File: src/rtl/wav_dfi_lp_req_seq.sv
// DFI low-power request sequencer: two identical channel FSMs (ctrl, data) driving lp req/wakeup.
// Optional statistics counters are enabled with `define WAV_DFI_LP_STATS_EN.
module wav_dfi_lp_req_seq_ch #(
  parameter int RESP_W = 8,
  parameter int WAKE_W = 16,
  parameter int STAT_W = 16
) (
  input  logic              clock,
  input  logic              reset,
  input  logic [RESP_W-1:0] cfg_lp_resp,
  input  logic [WAKE_W-1:0] cfg_wake_tmo,
  input  logic [5:0]        cfg_wakeup,
  input  logic              want,
  input  logic              ack,
  output logic              req,
  output logic [5:0]        wakeup,
  output logic [1:0]        state,
  output logic              denied,
`ifdef WAV_DFI_LP_STATS_EN
  output logic [STAT_W-1:0] entries,
  output logic [STAT_W-1:0] denies,
  output logic [STAT_W-1:0] errs,
`endif
  output logic              err
);
  localparam int CNT_W = (RESP_W > WAKE_W) ? RESP_W : WAKE_W;

  typedef enum logic [1:0] {IDLE = 2'd0, REQ = 2'd1, LP = 2'd2, EXIT = 2'd3} state_t;

  state_t             st, st_nxt;
  logic [CNT_W-1:0]   cnt, cnt_nxt;
  logic [5:0]         wake_nxt;
  logic               rearm, rearm_nxt, fired, fired_nxt;
  logic               deny_nxt, err_nxt, entry, req_nxt;
  logic [RESP_W-1:0]  resp_last;

  // A zero response window behaves like a single-cycle window.
  assign resp_last = ((cfg_lp_resp == '0) ? RESP_W'(1) : cfg_lp_resp) - RESP_W'(1);
  assign state     = st;
  assign req_nxt   = (st_nxt == REQ) || (st_nxt == LP);

  always_comb begin
    st_nxt    = st;
    cnt_nxt   = cnt;
    fired_nxt = fired;
    wake_nxt  = wakeup;
    deny_nxt  = 1'b0;
    err_nxt   = 1'b0;
    entry     = 1'b0;
    rearm_nxt = want ? rearm : 1'b1;
    case (st)
      IDLE: if (want && rearm) begin
        st_nxt   = REQ;
        cnt_nxt  = '0;
        wake_nxt = cfg_wakeup;
      end
      REQ: if (ack) begin
        st_nxt = LP;
        entry  = 1'b1;
      end else if (!want) begin
        st_nxt    = EXIT;
        cnt_nxt   = '0;
        fired_nxt = 1'b0;
      end else if (cnt == CNT_W'(resp_last)) begin
        st_nxt    = IDLE;
        deny_nxt  = 1'b1;
        rearm_nxt = 1'b0;
      end else begin
        cnt_nxt = cnt + CNT_W'(1);
      end
      LP: if (!want || !ack) begin
        // ack vanishing while we still request is a PHY protocol violation
        st_nxt    = EXIT;
        cnt_nxt   = '0;
        fired_nxt = 1'b0;
        err_nxt   = want;
      end
      EXIT: if (!ack) begin
        st_nxt = IDLE;
      end else begin
        cnt_nxt = (&cnt) ? cnt : cnt + CNT_W'(1);
        if (!fired && cnt_nxt >= CNT_W'(cfg_wake_tmo)) begin
          err_nxt   = 1'b1;
          fired_nxt = 1'b1;
        end
      end
      default: st_nxt = IDLE;
    endcase
  end

  always_ff @(posedge clock or posedge reset) begin
    if (reset) begin
      st     <= IDLE;
      cnt    <= '0;
      req    <= 1'b0;
      wakeup <= '0;
      denied <= 1'b0;
      err    <= 1'b0;
      rearm  <= 1'b1;
      fired  <= 1'b0;
    end else begin
      st     <= st_nxt;
      cnt    <= cnt_nxt;
      req    <= req_nxt;
      wakeup <= wake_nxt;
      denied <= deny_nxt;
      err    <= err_nxt;
      rearm  <= rearm_nxt;
      fired  <= fired_nxt;
    end
  end

`ifdef WAV_DFI_LP_STATS_EN
  always_ff @(posedge clock or posedge reset) begin
    if (reset) begin
      entries <= '0;
      denies  <= '0;
      errs    <= '0;
    end else begin
      if (entry && !(&entries))   entries <= entries + STAT_W'(1);
      if (deny_nxt && !(&denies)) denies  <= denies + STAT_W'(1);
      if (err_nxt && !(&errs))    errs    <= errs + STAT_W'(1);
    end
  end
`endif
endmodule

module wav_dfi_lp_req_seq #(
  parameter int RESP_W = 8,
  parameter int WAKE_W = 16,
  parameter int STAT_W = 16
) (
  input  logic              clock,
  input  logic              reset,
  input  logic [RESP_W-1:0] cfg_lp_resp,
  input  logic [WAKE_W-1:0] cfg_wake_tmo,
  input  logic [5:0]        cfg_ctrl_wakeup,
  input  logic [5:0]        cfg_data_wakeup,
  input  logic              ctrl_lp_want,
  input  logic              data_lp_want,
  input  logic              lp_ctrl_ack,
  input  logic              lp_data_ack,
  output logic              lp_ctrl_req,
  output logic [5:0]        lp_ctrl_wakeup,
  output logic              lp_data_req,
  output logic [5:0]        lp_data_wakeup,
  output logic [1:0]        ctrl_state,
  output logic [1:0]        data_state,
  output logic              ctrl_denied,
  output logic              data_denied,
`ifdef WAV_DFI_LP_STATS_EN
  output logic [STAT_W-1:0] ctrl_entries,
  output logic [STAT_W-1:0] data_entries,
  output logic [STAT_W-1:0] ctrl_denies,
  output logic [STAT_W-1:0] data_denies,
  output logic [STAT_W-1:0] ctrl_errs,
  output logic [STAT_W-1:0] data_errs,
`endif
  output logic              ctrl_err,
  output logic              data_err
);
  wav_dfi_lp_req_seq_ch #(.RESP_W(RESP_W), .WAKE_W(WAKE_W), .STAT_W(STAT_W)) u_ctrl (
    .clock(clock), .reset(reset), .cfg_lp_resp(cfg_lp_resp), .cfg_wake_tmo(cfg_wake_tmo),
    .cfg_wakeup(cfg_ctrl_wakeup), .want(ctrl_lp_want), .ack(lp_ctrl_ack),
    .req(lp_ctrl_req), .wakeup(lp_ctrl_wakeup), .state(ctrl_state), .denied(ctrl_denied),
`ifdef WAV_DFI_LP_STATS_EN
    .entries(ctrl_entries), .denies(ctrl_denies), .errs(ctrl_errs),
`endif
    .err(ctrl_err)
  );

  wav_dfi_lp_req_seq_ch #(.RESP_W(RESP_W), .WAKE_W(WAKE_W), .STAT_W(STAT_W)) u_data (
    .clock(clock), .reset(reset), .cfg_lp_resp(cfg_lp_resp), .cfg_wake_tmo(cfg_wake_tmo),
    .cfg_wakeup(cfg_data_wakeup), .want(data_lp_want), .ack(lp_data_ack),
    .req(lp_data_req), .wakeup(lp_data_wakeup), .state(data_state), .denied(data_denied),
`ifdef WAV_DFI_LP_STATS_EN
    .entries(data_entries), .denies(data_denies), .errs(data_errs),
`endif
    .err(data_err)
  );
endmodule

File: config.mk
export PLATFORM = asap7
export DESIGN_NAME = wav_dfi_lp_req_seq
export DESIGN_NICKNAME = d
export VERILOG_FILES = /design/src/rtl/wav_dfi_lp_req_seq.sv
export SDC_FILE = /design/constraint.sdc
export NUM_CORES = 1
export LEC_CHECK = 0
export BUFFER_PORTS_ARGS = -buffer_cell BUFx3_ASAP7_75t_R
export CAP_MARGIN = 20
export CORE_MARGIN = 0.75
export CORE_UTILIZATION = 45
export CORNER = BC
export DETAILED_ROUTE_END_ITERATION = 6
export HOLD_SLACK_MARGIN = 12.0
export PLACE_DENSITY = 0.65
export SYNTH_ARGS = -nofsm -noshare
export SYNTH_HDL_FRONTEND = slang
export SYNTH_SLANG_ARGS = --single-unit
File: constraint.sdc
# times in ps, capacitances in fF
create_clock -name clock -period 635 [get_ports clock]
set_input_delay 127 -clock clock [delete_from_list [all_inputs] [get_ports clock]]
set_output_delay 127 -clock clock [all_outputs]
set_load 10 [all_outputs]
==> flow_summary.yaml, run 1 <==
cts:
  holdBufCountCts: 0
  root_buffer: "BUFx4"
  cts_tree: "built"
  cts_num_sinks: 58
  cts.clk_slew.worst_paths_ps: 17
  clockBufferDepth: 2
  numCtsBuffers: 9
  insertion_delay_ps: 48
  postCtsSetupRepairBufs: 0
  htreeDepth: 3
  post_cts_resized: 0
yosys:
  ys_seq_area_frac: 0.2622
  synth_xor_area_frac: 0.05929
  yosys.area_share.adder: 0.003130
  synth_area_per_cell_um2: 0.1213
  synth_comb_area_leader: "compound AO/OA/AOI/OAI gates"
  ys_ff_latch: 58
  synthCells: 691
  synth-simple-area-share: 0.2648
  synth_compound_area_frac: 0.3144
  synth_area_leaders: "DFFASRHQNx1 26%, OA21x2 7.2%, AO21x1 5.9%"
  async_flop_share: 1.000
  synth_top_area_frac: 0.2622
  ys_warn_count: 1
  synth_ff_type: "DFFASRHQNx1"
  synth_area_um2: 83.85
  yosysTopAreaCell: "DFFASRHQNx1"
  ys_types: 42
floorplan:
  core-area_um2: 183.7
  floorplan.initialDensity: 0.4564
  die_y_um: 15.15
  rows: 50
  die_x_um: 15.15
  dieArea_um2: 229.5
  ios: 64
power:
  power.density_mw_per_mm2: 9915
  pwr-share-seq: 0.263
  leakage_nw: 51.37
  p_total_mw: 0.9122
  p_sw_frac: 0.4742
  vdd_drop_max_v: 0.002568
  p_comb_frac: 0.606
  power_switching_mw: 0.4325
  internal_power_mw: 0.4796
  clock_power_share: 0.131
route:
  drt-total-wl_mm: 1.926
  dr.first_iter.drc_count: 168
  route.antenna.remaining_nets: 0
  drc: 0
  drt-pass1-iter-count: 4
  dr_total_vias: 6853
  wire_per_inst_um: 2.216
  routed_via_density: 7.886
global_routing:
  grt_max_degree: 31
  grt_pass1_vias: 6073
  track_usage: 0.1024
  grt_first_pass_wirelength_mm: 3.036
  grt_overflow: 0
timing:
  worst_pin_slew_ps: 194.1
  slew_headroom: 0.3935
  maxSlewViolCount: 0
  finalSetupTns_ps: 0
  fmax_mhz: 2342
  period_share: 0.6725
  finalHoldViolCount: 0
  rsz0062_at_grt: "no"
  fin_ws_ps: 208.0
  setup_violations: 0
  timing.final.crit_period_ps: 427.0
  skew_ps: 3.252
  finalHoldWorstSlack_ps: 39.52
finish:
  fin_util: 0.5008
  final_cell_mix: "73 x INVx1, 63 x BUFx3, 59 x OA21x2, 58 x DFFASRHQNx1, 58 x TIEHIx1"
  fin_cells: 869
  multiInputGateArea_um2: 53.80
  final_area_um2: 92.00
  drive_above_1_share: 0.3420
  nets: 806
  n_antenna_cell: 0
  area_growth_syn_to_layout_pct: 9.719
  final_common_cell: "INVx1"
  nFillCells: 1038
  seq_area_um2: 21.99
worst_setup_path:
  setup.worst_path.class: "in2reg"
  crit_path_start_kind: "input port"
  path_max_fanout: 15
  required_ps: 668
  critical_path_arrival_ps: 460
  cp-end-kind: "flip-flop"
place:
  placed_cell_area_um2: 90.19
  io_buffers: 63
  dp_hpwl_mm: 1.463
  dp_cells: 853
  dp_worst_setup_slack_ps: 164.3
  place_congestion: 0.5653
outcome:
  status: "finished, final reports clean"
job:
  max_cap_viol_count: 0
worst_hold_path:
  hp-class: "reg2reg"
[logic make-up (layout without fill, tap and decap cells)]
group                      count (synthesis)  count (layout)
AOI/OAI and AO/OA                        233             233
and+or+nand+nor                          233             233
buffers and inverters                    133             154
DFF                                       58              58
xor gates and xnor gates                  31              31
adders and majority gates                  2               2
other                                      1              58
[registers in the layout, indices dropped and copies added (netlist names), 2 cells and up]
| signal | count |
|---|---|
| u_ctrl.cnt | 16 |
| u_ctrl.state | 2 |
| u_ctrl.wakeup | 6 |
| u_data.cnt | 16 |
| u_data.state | 2 |
| u_data.wakeup | 6 |
[final cells by class]
cell class | instances | share of cell area
multi-input combinational | 499 | 0.5848
sequential | 58 | 0.2390
timing repair buffer | 64 | 0.06149
inverter | 74 | 0.03582
tap | 100 | 0.03170
tie | 58 | 0.02758
clock buffer | 11 | 0.01506
clock inverter | 5 | 0.004596
[per-layer routing]
metal  wire (um)  up-vias  global-route usage  part of all wire
M7             0        -                   0                 0
M6             0        0                   0                 0
M5            55        0             0.02563             0.029
M4           185       67             0.02079             0.096
M3           922      459              0.2023              0.48
M2           762     3774              0.2506              0.40
M1             -     2553                   -                 -
[synthesized netlist by cell type, drive strengths merged, types with 9 or more instances]
library cell   n
AND2          20
AND3          26
AND4          12
AO21          57
AO221         10
AOI21         24
BUF           59
DFFASRHQN     58
INV           74
NAND2         34
NOR2          24
OA21          59
OA211         27
OAI21         22
OR2           25
OR3           43
OR4           23
OR5            9
XNOR2         26
[critical path, stage by stage]
cell and delay (ps):
BUFx3 15, OR5x2 47, OA211x2 32, XNOR2x2 26, OR2x2 16, AND5x1 29, AO21x1 45, INVx1 56
OA211x2 50, AOI21x1 10
[power groups by stage]
stage	Sequential, mW	Clock [mW]	Combinational (mW)
finish	0.240	0.119	0.553
global route	0.244	0.126	0.572
floorplan	0.193	0	0.543
CTS	0.240	0.121	0.551
global placement	0.242	0	0.545
detailed placement	0.243	0	0.550
[final timing paths]
check,from,endpoint,slack (ps),cells past startpoint
setup / recovery,cfg_lp_resp[3],u_data.cnt[3]$_DFFE_PP0P_,208,10
hold / removal,u_ctrl.rearm$_DFF_PP1_,u_ctrl.rearm$_DFF_PP1_,40,1
setup reg to reg,u_ctrl.cnt[1]$_DFFE_PP0P_,u_ctrl.err$_DFF_PP0_,231,9
hold reg to reg,u_ctrl.rearm$_DFF_PP1_,u_ctrl.rearm$_DFF_PP1_,40,1
max in group asynchronous,reset,u_data.rearm$_DFF_PP1_,414,3
min in group asynchronous,reset,u_ctrl.wakeup[0]$_DFFE_PP0P_,122,2
No activity file was read; power rests on OpenSTA's default activity.
==> inputs of run 2 (changes only) <==
--- a/config.mk
+++ b/config.mk
@@ -5,6 +5,7 @@
 export SDC_FILE = /design/constraint.sdc
 export NUM_CORES = 1
 export LEC_CHECK = 0
+export ABC_AREA = 1
 export BUFFER_PORTS_ARGS = -buffer_cell BUFx3_ASAP7_75t_R
 export CAP_MARGIN = 20
 export CORE_MARGIN = 0.75
@@ -12,7 +13,6 @@
 export CORNER = BC
 export DETAILED_ROUTE_END_ITERATION = 6
 export HOLD_SLACK_MARGIN = 12.0
-export PLACE_DENSITY = 0.65
 export SYNTH_ARGS = -nofsm -noshare
 export SYNTH_HDL_FRONTEND = slang
 export SYNTH_SLANG_ARGS = --single-unit
==> constraint.sdc (replaced) <==
# times in ps, capacitances in fF
create_clock -name clock -period 420 [get_ports clock]
set_input_delay 84 -clock clock [delete_from_list [all_inputs] [get_ports clock]]
set_output_delay 84 -clock clock [all_outputs]
set_load 10 [all_outputs]
==> run 2 against run 1 <==
Net effect: critical path depth increased by 4; worst hold slack better by 0.52 ps; utilization is 1.7 points higher; sequential power grew 5%; largest cell class unchanged; total power rose by 22%; sequential share of layout area fell by 2.8 points; clock power is 50% higher; critical endpoint is now u_data.err$_DFF_PP0_; synthesized cell count grew 13%; clock skew decreased by 0.14 ps; clock-buffer cell count grew 3.
==> flow_summary.yaml, run 2 <==
place:
  dp_hpwl_mm: 1.510
  dp_worst_setup_slack_ps: 47.69
  io_buffers: 63
  place_congestion: 0.5685
  placed_cell_area_um2: 102.2
finish:
  final_area_um2: 104.0
  n_antenna_cell: 0
  drive_above_1_share: 0.2677
  area_growth_syn_to_layout_pct: 12.64
  final_cell_mix: "122 x NAND2x1, 119 x INVx1, 112 x NOR2x1, 70 x BUFx3"
  final_common_cell: "NAND2x1"
  biggestRegsByFlops: "u_ctrl.cnt: 16 flops, u_data.cnt: 16 flops"
  nets: 942
worst_setup_path:
  rrSetupSlack_ps: 84
  r2r-start: "u_data.cnt[0]$_DFFE_PP0P_"
  critical_path_arrival_ps: 378
  cp-end-kind: "flip-flop"
  required_ps: 462
  crit_path_start_kind: "flip-flop"
  rr_worst_depth: 14
  reg2reg_to: "u_data.err$_DFF_PP0_"
  setup.worst_path.class: "reg2reg"
  path_max_fanout: 8
route:
  drt-pass1-iter-count: 4
  routed_via_density: 6.524
  wl_m3_um: 977
  dr_wl_m4_um: 102
  route.antenna.remaining_nets: 0
  dr.first_iter.drc_count: 81
  wire_per_inst_um: 1.871
  drc: 0
  dr_total_vias: 6576
  drt-total-wl_mm: 1.886
  wl_m2_um: 740
yosys:
  synth_common_cells: "122 x NAND2x1, 119 x INVx1, 112 x NOR2x1, 58 x DFFASRHQNx1, 50 x OAI21x1"
  async_flop_share: 1.000
  ys_ff_latch: 58
  yosysTopAreaCell: "DFFASRHQNx1"
  synth_area_um2: 92.31
  synthCells: 778
  synth_most_common_cell: "NAND2x1"
  synth_top_area_frac: 0.2382
  ys_seq_area_frac: 0.2382
  ys_warn_count: 1
  synth_area_leaders: "DFFASRHQNx1 24%, NAND2x1 12%, NOR2x1 11%"
  synth_ff_type: "DFFASRHQNx1"
  ys_types: 37
  synth_area_per_cell_um2: 0.1186
cts:
  postCtsSetupRepairBufs: 0
  cts_tree: "built"
  cts_num_sinks: 58
  cts.clk_slew.worst_paths_ps: 16
  clockBufferDepth: 2
  htreeDepth: 3
  insertion_delay_ps: 47
  post_cts_resized: 0
  numCtsBuffers: 9
  holdBufCountCts: 0
  root_buffer: "BUFx4"
timing:
  maxSlewViolCount: 0
  skew_ps: 3.111
  finalHoldViolCount: 0
  fin_ws_ps: 84.34
  finalHoldWorstSlack_ps: 40.04
  fmax_mhz: 2979
  rsz0062_at_grt: "no"
  worst_pin_slew_ps: 176.3
  finalSetupTns_ps: 0
  setup_violations: 0
  period_share: 0.7992
  timing.final.crit_period_ps: 335.7
  slew_headroom: 0.4491
global_routing:
  grt_max_degree: 30
  busiest_layer: "M2"
  grt_first_pass_wirelength_mm: 3.075
  grt_overflow: 0
  m2_usage: 0.2104
  grt_pass1_vias: 6420
  m3_usage: 0.2089
  track_usage: 0.09657
  m4_usage: 0.01931
job:
  max_cap_viol_count: 0
power:
  vdd_drop_max_v: 0.004031
  leakage_nw: 60.61
  power.density_mw_per_mm2: 10690
floorplan:
  die_x_um: 15.82
  core-area_um2: 200.9
  ios: 64
  dieArea_um2: 250.3
  rows: 52
  die_y_um: 15.82
  floorplan.initialDensity: 0.4594
worst_hold_path:
  whs_path_depth: 1
  holdCritStartpoint: "u_data.rearm$_DFF_PP1_"
  whs_endpoint: "u_data.rearm$_DFF_PP1_"
  hp-class: "reg2reg"
outcome:
  status: "finished, final reports clean"
run 2: area by class of cell:
class | count | area [um2]
Clock buffer | 14 | 1.706
Tap cell | 104 | 3.033
Sequential cell | 58 | 21.99
Fill cell | 1151 | 96.94
Tie cell | 58 | 2.537
Timing Repair Buffer | 71 | 6.269
Multi-Input combinational cell | 578 | 62.83
Clock inverter | 1 | 0.07290
Inverter | 124 | 5.540
run 2: power breakdown:
part / switching [mW] / total, mW / internal (mW)
registers: 0.0416 / 0.253 / 0.211
logic: 0.455 / 0.680 / 0.225
clock network: 0.0785 / 0.179 / 0.101
total: 0.575 / 1.11 / 0.537
run 2: worst max path at each step:
stage,from,end,depth (start not counted)
6_report,u_data.cnt[0]$_DFFE_PP0P_,u_data.err$_DFF_PP0_,14
5_1_grt,u_data.cnt[0]$_DFFE_PP0P_,u_data.err$_DFF_PP0_,13
4_1_cts,u_data.cnt[0]$_DFFE_PP0P_,u_data.err$_DFF_PP0_,13
3_5_place_dp,cfg_lp_resp[2],u_data.cnt[7]$_DFFE_PP0P_,13
3_3_place_gp,cfg_lp_resp[2],u_data.cnt[8]$_DFFE_PP0P_,13
2_1_floorplan,cfg_lp_resp[6],u_data.cnt[0]$_DFFE_PP0P_,13
run 2: metal layers:
metal | vias up | part of all wire
M1 | 2632 | -
M5 | 0 | 0.035
M4 | 58 | 0.054
M2 | 3627 | 0.39
M6 | 0 | 0
M3 | 259 | 0.52
M7 | - | 0
run 2: critical path, cell delays in order, from the launching register on:
cell and delay, ps:
DFFASRHQNx1 59, NOR2x1 23, NAND2x1 34, NOR2x1 21
NAND2x1 41, BUFx3 31, NAND2x1 15, XOR2x2 27
NOR2x1 9, NAND3x1 11, NOR2x1 12, NOR2x1 9
NOR2x1 10, OAI21x1 14, NAND2x1 8
run 2: cell families (layout without fill, tap and decap cells):
logic type               Yosys count  after routing  synth area share
AO/OA/AOI/OAI                    158            158            0.1875
XOR/XNOR                          46             46           0.07992
adder cells (fa/ha/maj)            3              3          0.004265
buffers and inverters            141            210           0.08071
flip-flops                        58             58            0.2382
other                              1             58         0.0004739
AND/OR/NAND/NOR                  371            371            0.4089
run 2: stage by stage:
| stage | util | cells | power [mW] |
|---|---|---|---|
| 6_report | 0.5175 | 1008 | 1.112 |
| 5_1_grt | 0.5175 | 1008 | 1.151 |
| 4_1_cts | 0.5175 | 1008 | 1.116 |
| 3_5_place_dp | 0.5086 | 993 | 0.9367 |
| 3_3_place_gp | 0.5086 | 993 | 0.9327 |
| 2_1_floorplan | - | 835 | 0.8393 |
==> inputs of run 3 (changes only) <==
--- a/config.mk
+++ b/config.mk
@@ -13,6 +13,7 @@
 export CORNER = BC
 export DETAILED_ROUTE_END_ITERATION = 6
 export HOLD_SLACK_MARGIN = 12.0
+export PLACE_DENSITY = 0.67
 export SYNTH_ARGS = -nofsm -noshare
 export SYNTH_HDL_FRONTEND = slang
 export SYNTH_SLANG_ARGS = --single-unit
==> constraint.sdc (replaced) <==
# times in ps, capacitances in fF
create_clock -name clock -period 305 [get_ports clock]
set_input_delay 61 -clock clock [delete_from_list [all_inputs] [get_ports clock]]
set_output_delay 61 -clock clock [all_outputs]
set_load 10 [all_outputs]
==> run 3 against run 2 <==
Net effect: setup slack worse by 68 ps; utilization up 1.8 points; final cell count up 3.6%; highest routed layer unchanged.
==> flow_summary.yaml, run 3 (synthesis results as in run 2) <==
outcome:
  status: "finished, final reports clean"
worst_setup_path:
  cp-end-kind: "flip-flop"
  crit_family: "simple AND/OR/NAND/NOR gates"
  r2r-start: "u_data.cnt[1]$_DFFE_PP0P_"
  slowest_delay_ps: 55
  rrSetupSlack_ps: 17
  rr_worst_depth: 14
  critical_path_arrival_ps: 332
  cp_slowest_cell: "DFFASRHQNx1"
  crit_path_start_kind: "flip-flop"
  required_ps: 348
  critPathBufInv: 2
  reg2reg_to: "u_data.err$_DFF_PP0_"
  path_max_fanout: 10
  path_cells: "NOR2x1, NAND2x1, NOR2x1, BUFx3, AND2x2, OAI21x1, XOR2x2, NOR2x1, INVx1, NOR2x1, NAND2x1, NOR2x1, OAI21x1, NAND2x1"
  crit_top_cell: "NOR2x1"
  setup.worst_path.class: "reg2reg"
cts:
  cts_tree: "built"
  holdBufCountCts: 0
  htreeDepth: 3
  numCtsBuffers: 9
  root_buffer: "BUFx4"
  insertion_delay_ps: 48
  cts.clk_slew.worst_paths_ps: 17
  clockBufferDepth: 2
  cts_num_sinks: 58
route:
  route.antenna.remaining_nets: 0
  routed_via_density: 6.260
  drt-total-wl_mm: 1.829
  dr.first_iter.drc_count: 63
  drt-pass1-iter-count: 4
  drc: 0
  wire_per_inst_um: 1.752
  dr_total_vias: 6535
floorplan:
  die_y_um: 15.82
  dieArea_um2: 250.3
  floorplan.initialDensity: 0.4594
  die_x_um: 15.82
  rows: 52
  core-area_um2: 200.9
  ios: 64
worst_hold_path:
  whs_endpoint: "u_data.rearm$_DFF_PP1_"
  whs_path_depth: 2
  hp-class: "in2reg"
  holdCritStartpoint: "data_lp_want"
finish:
  final_common_cell: "NAND2x1"
  nets: 977
  area_growth_syn_to_layout_pct: 16.47
  n_antenna_cell: 0
  biggestRegsByFlops: "u_ctrl.cnt: 16 flops, u_data.cnt: 16 flops"
  drive_above_1_share: 0.2989
  nFillCells: 1129
  final_cell_mix: "121 x NAND2x1, 117 x INVx1, 112 x NOR2x1, 99 x BUFx3"
global_routing:
  m3_usage: 0.1858
  busiest_layer: "M2"
  m4_usage: 0.01851
  track_usage: 0.09325
  m2_usage: 0.2265
  grt_max_degree: 24
  grt_overflow: 0
  grt_first_pass_wirelength_mm: 2.941
  grt_pass1_vias: 6092
job:
  max_cap_viol_count: 0
power:
  vdd_drop_max_v: 0.005487
  power.density_mw_per_mm2: 14630
  p_total_mw: 1.573
  leakage_nw: 65.45
timing:
  timing.final.crit_period_ps: 288.5
  fmax_mhz: 3466
  slew_headroom: 0.7414
  maxSlewViolCount: 0
  worst_pin_slew_ps: 82.75
  finalHoldViolCount: 0
  rsz0062_at_grt: "no"
  skew_ps: 3.577
  setup_violations: 0
  period_share: 0.9459
  finalSetupTns_ps: 0
place:
  dp_hpwl_mm: 1.505
  place_congestion: 0.5663
  io_buffers: 63
## run 3: worst reg2reg max path, stage by stage, from the launching register on
cell and delay [ps]:
DFFASRHQNx1 55, NOR2x1 22, NAND2x1 19, NOR2x1 18
BUFx3 26, AND2x2 27, OAI21x1 16, XOR2x2 28
NOR2x1 10, INVx1 9, NOR2x1 10, NAND2x1 11
NOR2x1 12, OAI21x1 15, NAND2x1 8
## run 3: routing by layer
layer | vias to the layer above | wire length, um | part of all wire
M7 | - | 0 | 0
M6 | 0 | 0 | 0
M5 | 0 | 44 | 0.024
M4 | 40 | 148 | 0.081
M3 | 247 | 884 | 0.48
M2 | 3544 | 751 | 0.41
M1 | 2704 | - | -
## run 3: final cells by class
| type | instances | area [um2] | area share |
|---|---|---|---|
| tap | 104 | 3.033 | 0.02821 |
| multi-input combinational | 578 | 62.88 | 0.5849 |
| sequential | 58 | 21.99 | 0.2045 |
| inverter | 124 | 5.570 | 0.05180 |
| clock buffer | 13 | 1.575 | 0.01465 |
| tie | 58 | 2.537 | 0.02360 |
| clock inverter | 3 | 0.2479 | 0.002305 |
| timing repair buffer | 106 | 9.681 | 0.09005 |
## run 3: through the flow
step                hold WS, ps  area (um2)  utilization  setup slack (ps)  instances
finish                    22.86       107.5       0.5351             16.51       1044
global route              20.87       107.5       0.5351             2.215       1044
CTS                       20.50       107.2       0.5334             9.295       1042
detailed placement        39.59       105.3       0.5243             4.778       1026
global placement          39.76       105.3       0.5243             4.402       1026
floorplan                 38.31       94.81            -            -2.397        835
## run 3: power by group
group          leakage [nW]  internal, mW  switching (mW)  total (mW)
registers              6.19         0.290          0.0463       0.337
clock network          1.44         0.131           0.116       0.247
logic                  57.8         0.350           0.639       0.989
## run 3: worst max path at each step
stage | start | to | slack (ps) | cells after the start
4_1_cts | u_ctrl.cnt[2]$_DFFE_PP0P_ | u_ctrl.err$_DFF_PP0_ | 9 | 14
2_1_floorplan | cfg_lp_resp[6] | u_data.cnt[0]$_DFFE_PP0P_ | -2 | 14
5_1_grt | u_data.cnt[10]$_DFFE_PP0P_ | u_data.fired$_DFFE_PP0P_ | 2 | 14
3_3_place_gp | cfg_lp_resp[1] | u_ctrl.cnt[10]$_DFFE_PP0P_ | 4 | 15
3_5_place_dp | cfg_lp_resp[1] | u_data.cnt[8]$_DFFE_PP0P_ | 5 | 17
6_report | u_data.cnt[1]$_DFFE_PP0P_ | u_data.err$_DFF_PP0_ | 17 | 14
## run 3: what timing repair did
action / in CTS / in global routing
setup endpoints to repair: 0 / 4
setup buffers: 0 / 2
gates resized for setup: 0 / 1
